<file path="src/rtl/aes_pkg.sv">
// Shared AES scheduler types and constants.
package aes_pkg;

  localparam int AES_NUM_ROUNDS = 10;
  localparam int AES_BLOCK_W    = 128;

  typedef enum logic [1:0] {
    IDLE   = 2'd0,
    ISSUE  = 2'd1,
    WAIT   = 2'd2,
    RESULT = 2'd3
  } sched_state_t;

  typedef enum logic {
    MODE_ENC = 1'b0,
    MODE_DEC = 1'b1
  } aes_mode_t;

endpackage

</file>
<file path="src/rtl/rr_arbiter2.sv">
// Two-way round-robin arbiter. req[0]/gnt[0] = encrypt, req[1]/gnt[1] = decrypt.
// On a tie the side opposite the last winner is granted; the winner register
// only moves when the caller strobes advance.
module rr_arbiter2
  import aes_pkg::*;
(
  input  logic       clk,
  input  logic       rst,
  input  logic [1:0] req,
  input  logic       advance,
  output logic [1:0] gnt
);

  aes_mode_t last_winner;

  // One-hot grant from the request pair and the last winner
  always_comb begin
    gnt = 2'b00;
    case (req)
      2'b01:   gnt = 2'b01;
      2'b10:   gnt = 2'b10;
      2'b11:   gnt = (last_winner == MODE_DEC) ? 2'b01 : 2'b10;
      default: gnt = 2'b00;
    endcase
  end

  // Remember who won the last accepted grant; dec after reset so enc wins first tie
  always_ff @(posedge clk or posedge rst) begin
    if (rst)
      last_winner <= MODE_DEC;
    else if (advance && (gnt != 2'b00))
      last_winner <= gnt[1] ? MODE_DEC : MODE_ENC;
  end

endmodule

</file>
<file path="src/rtl/aes_core_scheduler.sv">
// Shares one AES-128 round datapath between an encrypt and a decrypt requester.
// One block is in flight at a time: accept, run rounds 0..NUM_ROUNDS through the
// core (ISSUE pulses round_start, WAIT holds until round_done), then present the
// result until the consumer takes it.
module aes_core_scheduler
  import aes_pkg::*;
#(
  parameter int NUM_ROUNDS = AES_NUM_ROUNDS
) (
  input  logic         clk,
  input  logic         rst,
  input  logic         enc_valid,
  output logic         enc_ready,
  input  logic [127:0] enc_data,
  input  logic         dec_valid,
  output logic         dec_ready,
  input  logic [127:0] dec_data,
  output logic         round_start,
  output logic [3:0]   round_num,
  output logic [3:0]   round_key_idx,
  output logic         round_mode,
  output logic         round_last,
  output logic [127:0] round_state_in,
  input  logic         round_done,
  input  logic [127:0] round_state_out,
  output logic         out_valid,
  input  logic         out_ready,
  output logic [127:0] out_data,
  output logic         out_is_dec,
  output logic         busy
);

  localparam logic [3:0] LAST_RND = 4'(NUM_ROUNDS);

  sched_state_t             state;
  aes_mode_t                mode;
  logic [3:0]               rnd_q;
  logic [AES_BLOCK_W-1:0]   state_reg;
  logic [1:0]               req;
  logic [1:0]               gnt;
  logic                     accept;

  // Requests only compete while idle, so ready can never rise mid-block
  assign req    = {dec_valid, enc_valid} & {2{state == IDLE}};
  assign accept = |gnt;

  rr_arbiter2 u_arb (
    .clk     (clk),
    .rst     (rst),
    .req     (req),
    .advance (accept),
    .gnt     (gnt)
  );

  assign enc_ready = gnt[0];
  assign dec_ready = gnt[1];

  // Sequencer: accept a block, walk it through every round, hold the result
  always_ff @(posedge clk or posedge rst) begin
    if (rst) begin
      state     <= IDLE;
      mode      <= MODE_ENC;
      rnd_q     <= 4'd0;
      state_reg <= '0;
    end else begin
      case (state)
        IDLE: begin
          if (accept) begin
            state_reg <= gnt[1] ? dec_data : enc_data;
            mode      <= gnt[1] ? MODE_DEC : MODE_ENC;
            rnd_q     <= 4'd0;
            state     <= ISSUE;
          end
        end
        ISSUE: begin
          // An out-of-range round index can only come from an upset; abandon the block
          state <= (rnd_q > LAST_RND) ? IDLE : WAIT;
        end
        WAIT: begin
          if (rnd_q > LAST_RND) begin
            state <= IDLE;
          end else if (round_done) begin
            state_reg <= round_state_out;
            if (rnd_q == LAST_RND) begin
              state <= RESULT;
            end else begin
              if (rnd_q != 4'hF)
                rnd_q <= rnd_q + 4'd1;
              state <= ISSUE;
            end
          end
        end
        RESULT: begin
          if (out_ready)
            state <= IDLE;
        end
        default: state <= IDLE;
      endcase
    end
  end

  // All core/consumer-facing outputs decode registered state only
  assign busy           = (state != IDLE);
  assign round_start    = (state == ISSUE);
  assign round_num      = rnd_q;
  assign round_mode     = (mode == MODE_DEC);
  assign round_key_idx  = (mode == MODE_DEC) ? (LAST_RND - rnd_q) : rnd_q;
  assign round_last     = (rnd_q == LAST_RND);
  assign round_state_in = state_reg;
  assign out_valid      = (state == RESULT);
  assign out_data       = out_valid ? state_reg : '0;
  assign out_is_dec     = out_valid && (mode == MODE_DEC);

endmodule

</file>
<file path="config.mk">
export PLATFORM = ihp-sg13g2
export DESIGN_NAME = aes_core_scheduler
export DESIGN_NICKNAME = d
export VERILOG_FILES = /design/src/rtl/aes_pkg.sv /design/src/rtl/rr_arbiter2.sv /design/src/rtl/aes_core_scheduler.sv
export SDC_FILE = /design/constraint.sdc
export NUM_CORES = 1
export LEC_CHECK = 0
export BUFFER_PORTS_ARGS = -buffer_cell sg13g2_buf_4
export CORE_MARGIN = 20
export CORE_UTILIZATION = 40
export CTS_CLUSTER_DIAMETER = 100
export DETAILED_ROUTE_END_ITERATION = 7
export PLACE_DENSITY = 0.77
export REMOVE_ABC_BUFFERS = 1
export SETUP_SLACK_MARGIN = 0.2
export SYNTH_ARGS = -nofsm -noshare
export SYNTH_HDL_FRONTEND = slang
export SYNTH_SLANG_ARGS = --single-unit
</file>
<file path="constraint.sdc">
create_clock -name clk -period 2.95 [get_ports clk]
set_input_delay 0.295 -clock clk [delete_from_list [all_inputs] [get_ports clk]]
set_output_delay 0.295 -clock clk [all_outputs]
set_load 0.005 [all_outputs]
</file>
== After elaboration in Yosys (flattened, before gate mapping) ==
Cells that the tools add are included.
Operators by class
  add/sub/neg operators: 2
  magnitude comparators: 1
  equal/unequal tests: 15
  mux-type cells: 23
  bitwise logic cells: 1
  reductions and logical operators: 11
Operators with widths (count)
  128-bit 2-to-1 mux: 5
  128-bit case mux with 2 select lines: 1
  4-bit 2-to-1 mux: 6
  2-bit 2-to-1 mux: 7
  2-bit equality test, second input constant: 4
  2-bit inequality test, second input constant: 4
  2-bit case mux with 4 select lines: 1
  4-bit case mux with 2 select lines: 1
  2-bit case mux with 3 select lines: 1
  6-bit AND reduction: 1
  2-bit nonzero test: 3
  4-bit by 1-bit adder with 4-bit output, second input constant: 1
  2-bit by 1-bit equality test with 1-bit output, second input constant: 2
  4-bit equality test, second input constant: 1
  4-bit greater-than comparator, second input constant: 1
  2-bit by 1-bit inequality test with 1-bit output, second input constant: 2
  4-bit inequality test, second input constant: 1
  4-bit AND reduction: 1
  4-bit subtractor, first input constant: 1
  3-bit inequality test, second input constant: 1
  3-bit AND reduction: 1
  2-bit AND: 1
  1-bit logical AND: 2
  2-bit logical NOT: 1
  3 further kinds: 3
Storage, ports and cells
  flip-flop bits (word level): 136
  input port bits: 390
  output and inout bits: 272
  logic and storage cells: 58

== Depth between registers and ports, before layout ==
Gate-level depths: netlist (run 1).
  word-level depth: 7
  gate-level depth with buffers: 10
  depth with buffers taken out: 6

== By module ==
A second synthesis (run 1) with hierarchy kept.
Second synthesis, totals
  cell total of the unflattened synthesis: 1066
  area, all modules: 16373.1 um2
Modules (own cells, without submodules)
  aes_core_scheduler: times used 1, cells an instance 1057, area each 16258.8 um2, sequential area each 6613.5 um2
  rr_arbiter2: times used 1, cells an instance 9, area each 114.3 um2, sequential area each 49.0 um2

== Worst setup path before layout (run 1) ==
OpenSTA, ideal clock, no wires.
  path type: flip-flop to flip-flop
  from: register rnd_q[0], in the netlist round_num[0]
  to: register state_reg[3], in the netlist round_state_in[3]
  setup time: 119 ps
  arrival time: 1091 ps
  required time: 2831 ps
  setup slack: 1740 ps
  stages on the path, launching flop included: 11
  buffers on the path: 5
  clock period less this slack: 1210 ps
  cell sequence: dfrbpq_1 buf_8 and2_1 buf_4 o21ai_1 a21oi_1 buf_4 buf_16 buf_16 a221oi_1 a21o_1
Between the ends
  word-level cells in the longest chain between the ends: 3
Ends and longest elaborated chain
  start: declaration: line aes_core_scheduler.sv:37  | logic [3:0] rnd_q;
  start signal: assignment: line aes_core_scheduler.sv:88  | rnd_q <= rnd_q + 4'd1;
  4-bit greater-than comparator: line aes_core_scheduler.sv:80  | if (rnd_q > LAST_RND) begin
  2-bit inequality test (no line)
  4-bit AND reduction (no line)
  end signal: assignment: line aes_core_scheduler.sv:69  | state_reg <= gnt[1] ? dec_data : enc_data;
  end signal: assignment: line aes_core_scheduler.sv:83  | state_reg <= round_state_out;
  end: declaration: line aes_core_scheduler.sv:38  | logic [AES_BLOCK_W-1:0] state_reg;
Every way passes these cells.
A chain may end at the register's enable or synchronous reset.

== Worst setup path in the final report (run 1) ==
  from: register state[0]
  to: output dec_ready
Between the ends
  word-level cells in the longest chain between the ends: 4
  elaborated cells between the ends (all ways): 6
  those cells by class: eq/ne (3); mux (1); bitwise (1); reduce/logical (1)
Ends and longest elaborated chain
  start: declaration: line aes_core_scheduler.sv:35  | sched_state_t state;
  start signal: assignment: line aes_core_scheduler.sv:77  | state <= (rnd_q > LAST_RND) ? IDLE : WAIT;
  2-bit logical NOT *: line aes_core_scheduler.sv:44  | assign req = {dec_valid, enc_valid} & {2{state == IDLE}};
  2-bit AND *: line aes_core_scheduler.sv:44
  2-bit equality test / 2-bit by 1-bit equality test with 1-bit output (equally long branches): line rr_arbiter2.sv:19  | case (req)
  2-bit case mux with 3 select lines *: line rr_arbiter2.sv:19
  end: declaration: line aes_core_scheduler.sv:16  | output logic dec_ready,
Every way passes the cells marked *; elsewhere a longest branch is shown, timed or not.

==> results.py, run 1 <==
metrics = {
    "worst_setup_path": {
        "required_ns": 2.65,
        "crit_start": "state[0]",
        "max_stage_delay_ns": 0.29,
        "cp_top_family": "buffers and inverters",
        "path_max_fanout": 8,
        "crit_top_cell": "buf_1",
        "crit_chain": "nor2_2 -> nand3_1 -> inv_4 -> buf_1 -> buf_1 -> buf_1 -> buf_4",
        "path_buf_inv": 5,
        "cp_slowest_cell": "nand3_1",
        "critPathArrivalTime_ns": 1.93,
        "worstSetupPathType": "flop to output port",
        "end_kind": "output port",
        "r2r-start": "round_num[0]",
        "crit_path_start_kind": "flop",
    },
    "outcome": {
        "status": "finished, violations left",
        "violations": "max-fanout violations",
    },
    "clocking": {
        "clock_sinks": 136,
        "insertion_delay_ns": 0.37,
        "cts_hold_buf": 0,
        "cts-resized-gates": 0,
        "clk_pin_slew_worst_paths_ns": 0.03,
        "cts.path.max_buffers": 3,
        "cts_root_buf": "buf_8",
        "htree_levels": 5,
        "cts_buffers": 49,
        "cts_setup_buffers": 0,
        "cts_tree": "built",
    },
    "logic_synthesis": {
        "synthesis.instances": 1073,
        "yosys.area.top_type_share_pct": 41.46,
        "synth_area_um2": 16070,
        "avgSynthCellArea_um2": 14.98,
        "yosysTopAreaCell": "dfrbpq_1",
        "synth.area.top_cells": "dfrbpq_1 (41%), a221oi_1 (12%), a21o_1 (10%)",
        "synth_cell_types": 26,
        "ys.flop_type": "dfrbpq_1",
        "synth-seq-cells": 136,
        "ys_seq_area_share_pct": 41.46,
        "ys_warn_count": 1,
    },
    "pwr": {
        "vdd_drop_max_v": 0.008692,
        "p_per_area_nw_per_um2": 433.3,
        "p_leak_uw": 1.038,
    },
    "sta": {
        "timing.fmax_mhz": 450.3,
        "hold_viol": 0,
        "period_share_pct": 75.28,
        "drv_fanout": 1,
        "period_needed_ns": 2.221,
        "maxSlewHeadroom_pct": 83.93,
        "fin_ws_ns": 0.7293,
        "setup_viol": 0,
        "clock-skew-final_ns": 0.007406,
        "finalSetupTns_ns": 0,
        "holdWs_ns": 0.08519,
        "grt_setup_unrepaired": "false",
        "slew_viol_final": 0,
        "worstMarginPinSlew_ns": 0.4031,
    },
    "detailed_routing": {
        "wl_mm": 64.36,
        "routed_wire_length_per_instance_um": 34.53,
        "final_antenna_net_count": 0,
        "drt_iter0_drc": 724,
        "vias_per_cell": 5.800,
        "drt-metal2-wl_mm": 32.13,
        "drtPass1Iterations": 5,
        "drc": 0,
        "num_vias": 10810,
        "metal4_length_mm": 2.011,
        "metal3_length_mm": 30.22,
    },
    "final_layout": {
        "drive_above_1_share_pct": 38.95,
        "finish.net_count": 2248,
        "area_delta_synth_final_pct": 68.83,
        "final_core_util_pct": 68.96,
        "antennaDiodeCount": 0,
        "largest_reg_flops": 128,
    },
    "floorplan": {
        "die_y_um": 240.4,
        "taps": 0,
        "rows": 52,
        "initial_core_util_pct": 40.85,
        "ios": 662,
        "dieArea_um2": 57810,
        "core_area_um2": 39340,
        "die_w_um": 240.4,
    },
    "min_path": {
        "hold_class": "input pin to flop",
        "min-delay-start": "out_ready",
    },
    "place": {
        "place_ws_ns": 1.033,
        "port_buffers": 661,
        "dp_hpwl_mm": 56.11,
        "gp_congestion": 0.6544,
    },
    "run": {
        "maxCapViolCount": 0,
    },
    "grt": {
        "grt_pass1_vias": 11210,
        "grt_overflow_total": 0,
        "grt_pass1_wl_mm": 91.77,
        "grt_start_max_net_pins": 17,
        "grt_use_total_pct": 14.22,
        "antenna_found_initial": 0,
    },
}
[worst paths after layout]
check	slack (ns)	endpoint	cells past startpoint
setup / recovery	0.73	dec_ready	7
hold / removal	0.09	state[0]	2
setup reg to reg	1.03	round_state_in[42]	8
hold reg to reg	0.30	u_arb.last_winner	2
max in group asynchronous	1.84	round_state_in[15]	6
min in group asynchronous	0.41	round_state_in[72]	3
[power by group]
part | switching [uW] | total (uW) | internal [uW]
registers | 604 | 4430 | 3820
clock network | 692 | 2310 | 1610
logic | 2320 | 5020 | 2700
[cell usage in the layout (no fill, tap or decap), types with 16 or more instances in the layout]
| cell | Yosys | routed |
|---|---|---|
| buf_16 | 11 | 16 |
| buf_4 | 13 | 662 |
| a21oi_1 | 131 | 131 |
| and2_1 | 130 | 130 |
| a21o_1 | 128 | 128 |
| dfrbpq_1 | 136 | 136 |
| nand2_1 | 135 | 135 |
| a221oi_1 | 129 | 129 |
| buf_8 | 6 | 34 |
| inv_1 | 138 | 146 |
| buf_1 | 52 | 166 |
[worst register-to-register path, stage by stage (launching register included)]
cell and delay (ns):
dfrbpq_1 0.26, and2_1 0.21, o21ai_1 0.14, a21oi_1 0.36, buf_1 0.24, buf_1 0.18, buf_1 0.20, a221oi_1 0.08
a21o_1 0.13
[synthesized netlist by cell type, types with 3 or more instances]
library cell and count:
inv_1 138, dfrbpq_1 136, nand2_1 135, a21oi_1 131, and2_1 130, a221oi_1 129, a21o_1 128, buf_1 52
buf_2 25, buf_4 13, buf_16 11, nor2_1 10, o21ai_1 10, buf_8 6, nand2b_1 3, nand4_1 3
xnor2_1 3
[stage by stage]
step / cell area (um^2) / std cells / power, uW
after floorplan: 14640 / 966 / 6985
after global placement: 25580 / 1807 / 9294
after detailed placement: 25580 / 1807 / 9428
after CTS: 27130 / 1864 / 11770
after global routing: 27130 / 1864 / 12380
final: 27130 / 1864 / 11760
[layer usage]
metal	track usage, %	part of all wire, %	vias to the layer above
Metal5	0	0	-
Metal4	0.3009	3.1	0
Metal3	23.60	47	291
Metal2	34.11	50	5124
Metal1	-	-	5397
[logic make-up (layout without fill, tap and decap cells)]
logic type	Yosys count	in the layout	share of synthesized area, %
AOI/OAI and AO/OA	399	399	29.80
and+or+nand+nor	288	288	14.70
buffers and inverters	246	1037	13.66
DFF	136	136	41.46
xor gates and xnor gates	3	3	0.2710
muxes	1	1	0.1129
[final cells by class]
class | count | area [um^2]
Clock buffer | 49 | 1504
Timing Repair Buffer | 841 | 10950
Inverter | 139 | 762.0
Multi-Input combinational cell | 691 | 7212
Sequential cell | 136 | 6662
Clock inverter | 8 | 43.55
Fill cell | 1901 | 12210
No activity file was read; power rests on OpenSTA's default activity.
==> run 2, diff against run 1 <==
PLACE_DENSITY = 0.74   (was 0.77)
clock period = 2.2 ns   (was 2.95 ns; I/O delays follow)
==> run 2 against run 1 <==
The flow still finishes with violations (max-fanout violations). Combinational power is 34% higher. Clock skew hardly changed. Via count increased by 1.5%. Worst setup slack worse by 0.33 ns. Sequential power rose by 34%. Highest routed layer is now Metal5. Critical path depth is the same. Sequential cell count unchanged. Critical endpoint is now out_data[120]. Register-to-register slack worse by 0.62 ns. First-iteration DRC count is 1.8% lower. Global-route usage is 0.33 points higher. Utilization rose by 0.065 points.
==> results.py, run 2 (same netlist as run 1, synthesis figures left out) <==
metrics = {
    "detailed_routing": {
        "routed_wire_length_per_instance_um": 35.31,
        "vias_per_cell": 5.878,
        "wl_mm": 65.93,
        "drtPass1Iterations": 4,
        "metal4_length_mm": 2.245,
        "num_vias": 10980,
        "drt_iter0_drc": 711,
        "metal3_length_mm": 30.63,
        "drt-metal2-wl_mm": 33.04,
        "drc": 0,
        "final_antenna_net_count": 0,
    },
    "place": {
        "dpl.cell_count": 1807,
        "gp_congestion": 0.6556,
        "port_buffers": 661,
        "dp_hpwl_mm": 57.59,
    },
    "clocking": {
        "cts_tree": "built",
        "cts_buffers": 49,
        "clk_pin_slew_worst_paths_ns": 0.03,
        "htree_levels": 5,
        "clock_sinks": 136,
        "cts_root_buf": "buf_8",
        "cts.path.max_buffers": 3,
        "insertion_delay_ns": 0.37,
    },
    "outcome": {
        "violations": "max-fanout violations",
        "status": "finished, violations left",
    },
    "floorplan": {
        "die_w_um": 240.4,
        "core_area_um2": 39340,
        "dieArea_um2": 57810,
        "taps": 0,
        "rows": 52,
        "ios": 662,
        "initial_core_util_pct": 40.85,
        "die_y_um": 240.4,
    },
    "sta": {
        "setup_viol": 0,
        "period_needed_ns": 1.799,
        "worstMarginPinSlew_ns": 0.3135,
        "maxSlewHeadroom_pct": 87.50,
        "hold_viol": 0,
        "period_share_pct": 81.78,
        "grt_setup_unrepaired": "false",
        "finalSetupTns_ns": 0,
        "drv_fanout": 1,
        "clock-skew-final_ns": 0.006908,
        "slew_viol_final": 0,
        "timing.fmax_mhz": 555.8,
    },
    "final_layout": {
        "fin_cells": 1867,
        "drive_above_1_share_pct": 38.99,
        "final_cell_mix": "buf_4 (662), buf_1 (168), inv_1 (145)",
        "antennaDiodeCount": 0,
        "final_core_util_pct": 69.02,
        "area_delta_synth_final_pct": 68.98,
        "mostFrequentLayoutCell": "buf_4",
        "finish.net_count": 2251,
        "largest_reg_flops": 128,
    },
    "run": {
        "maxCapViolCount": 0,
    },
    "grt": {
        "grt_overflow_total": 0,
        "grt_pass1_vias": 11290,
        "grt_start_max_net_pins": 17,
        "antenna_found_initial": 0,
        "grt_pass1_wl_mm": 93.39,
        "grt_use_total_pct": 14.55,
    },
    "pwr": {
        "p_leak_uw": 1.032,
        "finalPower_uw": 15780,
        "vdd_drop_max_v": 0.01039,
        "p_per_area_nw_per_um2": 581.0,
    },
    "worst_setup_path": {
        "required_ns": 1.98,
        "path_max_fanout": 8,
        "critPathArrivalTime_ns": 1.58,
        "worstSetupPathType": "flop to output port",
        "end_kind": "output port",
        "crit_path_start_kind": "flop",
    },
    "min_path": {
        "hold_class": "input pin to flop",
    },
}
[run 2: path summary, 6_finish.rpt]
| kind | startpoint | endpoint | slack [ns] | depth (start not counted) |
|---|---|---|---|---|
| worst max-delay path | state[0] | out_data[120] | 0.40 | 7 |
| worst min-delay path | out_ready | state[0] | 0.03 | 2 |
| worst max register to register | state[1] | round_state_in[30] | 0.41 | 10 |
| worst min register to register | u_arb.last_winner | u_arb.last_winner | 0.31 | 2 |
| max in group asynchronous | rst | round_state_in[123] | 1.34 | 5 |
| min in group asynchronous | rst | round_state_in[90] | 0.36 | 3 |
[run 2: worst max-delay path, cell delays in order (launching register included)]
cell and delay (ns):
dfrbpq_1 0.25, nand2_1 0.15, inv_2 0.17, buf_8 0.14, buf_1 0.12, buf_1 0.17
and2_1 0.13, buf_4 0.09
[run 2: metrics by stage]
stage	setup slack [ns]	area, um^2	hold slack [ns]
floorplan	-3.680	14640	0.2698
finish	0.4009	27160	0.02514
CTS	0.2881	27130	0.01184
global placement	0.5848	25580	0.2922
global route	0.2582	27160	0.008676
detailed placement	0.4931	25580	0.3076
[run 2: layer usage]
layer / share of wire [%] / global-route usage, % / vias to the layer above
Metal1: - / - / 5402
Metal2: 50 / 34.89 / 5212
Metal3: 46 / 24.02 / 357
Metal4: 3.4 / 0.4739 / 4
Metal5: 0.014 / 0 / -
[run 2: power by group]
part / internal (uW) / switching (uW)
Sequential: 5130 / 815
Clock: 2160 / 927
Combinational: 3620 / 3120
Total: 10900 / 4860
[run 2: final cells by class]
type	count	area, um^2
Clock buffer	49	1504
Multi-Input combinational cell	691	7212
Clock inverter	8	43.55
Inverter	139	763.9
Sequential cell	136	6662
Fill cell	1941	12190
Timing Repair Buffer	844	10970
[run 2: what timing repair did]
item                       in CTS  in global routing
setup endpoints to repair       0                 22
hold buffers                    0                  0
setup buffers                   0                  3
resized for setup               0                  1
==> run 3, diff against run 2 <==
clock period = 1.72 ns   (was 2.2 ns; I/O delays follow)
==> run 3 against run 2 <==
The run still ends with max-fanout violations unresolved. Utilization rose by 1.3 points. Sequential share of layout area fell by 0.43 points. Count of clock-buffer cells in the layout did not move. Routed wire length fell by 1.9%. Combinational power rose by 33%. Clock skew barely moved. Non-clock buffer count rose by 31. Critical endpoint is now u_arb.last_winner.
==> results.py, run 3 (same netlist as run 1, synthesis figures left out) <==
metrics = {
    "outcome": {
        "violations": "max-fanout violations",
        "status": "finished, violations left",
    },
    "grt": {
        "antenna_found_initial": 0,
        "grt_overflow_total": 0,
        "grt_use_total_pct": 14.20,
        "grt_pass1_wl_mm": 91.35,
        "grt_pass1_vias": 11250,
        "grt_start_max_net_pins": 17,
    },
    "detailed_routing": {
        "drtPass1Iterations": 5,
        "drt_iter0_drc": 707,
        "wl_mm": 64.69,
        "final_antenna_net_count": 0,
        "drc": 0,
        "routed_wire_length_per_instance_um": 34.08,
        "num_vias": 10990,
        "vias_per_cell": 5.789,
        "metal3_length_mm": 30.23,
        "drt-metal2-wl_mm": 32.64,
        "metal4_length_mm": 1.730,
    },
    "sta": {
        "slew_viol_final": 0,
        "worstMarginPinSlew_ns": 0.2897,
        "timing.fmax_mhz": 648.8,
        "period_needed_ns": 1.541,
        "period_share_pct": 89.61,
        "maxSlewHeadroom_pct": 88.45,
        "setup_viol": 0,
        "clock-skew-final_ns": 0.007295,
        "hold_viol": 0,
        "drv_fanout": 1,
        "grt_setup_unrepaired": "true",
        "holdWs_ns": 0.05326,
    },
    "pwr": {
        "p_leak_uw": 1.022,
        "vdd_drop_max_v": 0.01290,
        "power.switching_uw": 6261,
        "sequentialPowerShare_pct": 37.1,
        "p_int_uw": 14290,
        "p_per_area_nw_per_um2": 743.0,
        "clkPwrFrac_pct": 19.1,
        "pwr-share-comb_pct": 43.8,
        "p_sw_share_pct": 30.47,
    },
    "floorplan": {
        "rows": 52,
        "die_w_um": 240.4,
        "initial_core_util_pct": 40.85,
        "ios": 662,
        "dieArea_um2": 57810,
        "core_area_um2": 39340,
        "die_y_um": 240.4,
        "taps": 0,
    },
    "clocking": {
        "htree_levels": 5,
        "cts_tree": "built",
        "insertion_delay_ns": 0.37,
        "cts_buffers": 49,
        "clk_pin_slew_worst_paths_ns": 0.03,
        "cts_root_buf": "buf_8",
        "cts.path.max_buffers": 3,
        "clock_sinks": 136,
    },
    "final_layout": {
        "area_delta_synth_final_pct": 72.11,
        "stdcell_area_um2": 27660,
        "finish.net_count": 2282,
        "drive_above_1_share_pct": 41.94,
        "mostFrequentLayoutCell": "buf_4",
        "fill_cells": 1855,
        "antennaDiodeCount": 0,
        "final_cell_mix": "buf_4 (668), inv_1 (145), nand2_1 (134), buf_1 (134), dfrbpq_1 (134)",
        "largest_reg_flops": 128,
    },
    "worst_setup_path": {
        "crit_chain": "nor2_2 -> buf_1 -> buf_1 -> buf_1 -> buf_1 -> buf_1 -> buf_1 -> buf_1 -> buf_1 -> buf_1 -> buf_1 -> buf_1 -> buf_1 -> buf_1 -> buf_1 -> buf_1 -> a22oi_1",
        "cp_slowest_cell": "dfrbpq_2",
        "reg2regPathDepth": 17,
        "required_ns": 1.96,
        "cp_num_cells": 17,
        "cp_top_family": "buffers and inverters",
        "max_stage_delay_ns": 0.22,
        "endpoint": "u_arb.last_winner",
        "crit_start": "state[0]",
        "r2r-start": "state[0]",
        "critPathArrivalTime_ns": 1.78,
        "end_kind": "flop",
        "worstSetupPathType": "flop to flop",
        "reg2reg_to": "u_arb.last_winner",
        "path_buf_inv": 15,
        "crit_path_start_kind": "flop",
        "path_max_fanout": 7,
        "crit_top_cell": "buf_1",
        "reg2reg_slack_ns": 0.18,
    },
    "place": {
        "placed_cell_area_um2": 25790,
        "dp_hpwl_mm": 56.44,
        "gp_congestion": 0.6566,
        "port_buffers": 661,
    },
    "run": {
        "maxCapViolCount": 0,
    },
    "min_path": {
        "hold_class": "input pin to flop",
    },
}
==> run 3: cell count changes in the layout (fill, tap and decap cells not counted), moves of 2 or more <==
cell           change
buf_1             -34
buf_2             +51
buf_4              +6
buf_8              +6
dfrbpq_1           -2
dfrbpq_2           +2
dlygate4sd3_1      +2
==> run 3: timing repair <==
action,4_1_cts,5_1_grt
resized for setup,13,41
setup buffers,3,18
setup endpoints to repair,165,190
pin swaps,1,3
hold buffers,2,0
endpoints found under the hold margin,2,0
==> run 3: how the worst min path moves through the flow <==
stage,start,slack (ns),endpoint,depth (start not counted)
after floorplan,out_ready,0.25,state[0],1
after global placement,u_arb.last_winner,0.29,u_arb.last_winner,2
after detailed placement,u_arb.last_winner,0.30,u_arb.last_winner,2
after CTS,enc_data[96],0.03,round_state_in[96],4
after global routing,enc_data[3],0.04,round_state_in[3],4
final,round_state_out[96],0.05,round_state_in[96],4
==> run 3: worst min-delay path, cell delays in order <==
cell	delay [ns]
buf_4	0.06
inv_1	0.03
a221oi_1	0.06
a21o_1	0.08
==> run 3: power groups by stage <==
stage	Combinational [uW]	Clock, uW	Sequential [uW]
global route	9790	4100	7750
global placement	8550	0	7610
CTS	8790	3950	7600
floorplan	3510	0	6980
detailed placement	8710	0	7620
finish	9000	3930	7620
==> run 3: area by class of cell <==
| cell class | instances | area, um^2 | share of cell area [%] |
|---|---|---|---|
| inverter | 139 | 774.7 | 2.801 |
| clock inverter | 8 | 43.55 | 0.1574 |
| sequential | 136 | 6666 | 24.10 |
| multi-input combinational | 691 | 7223 | 26.12 |
| clock buffer | 49 | 1504 | 5.438 |
| timing repair buffer | 875 | 11450 | 41.39 |
==> run 3: per-layer routing <==
layer	global-route usage (%)	vias to the layer above	part of all wire (%)
Metal5	0	-	0.14
Metal4	0.3611	10	2.7
Metal3	23.56	300	47
Metal2	33.98	5211	50
Metal1	-	5466	-
==> run 3: through the flow <==
| step | std cells | TNS, ns | power (uW) | utilization (%) | setup WS (ns) |
|---|---|---|---|---|---|
| final | 1898 | 0 | 20550 | 70.30 | 0.1787 |
| after global placement | 1818 | 0 | 16160 | 65.54 | 0.2270 |
| after detailed placement | 1818 | 0 | 16320 | 65.54 | 0.1587 |
| after global routing | 1898 | 0 | 21640 | 70.30 | 0.04224 |
| after floorplan | 966 | -693.36 | 10480 | - | -4.160 |
| after CTS | 1880 | 0 | 20340 | 69.70 | 0.1930 |
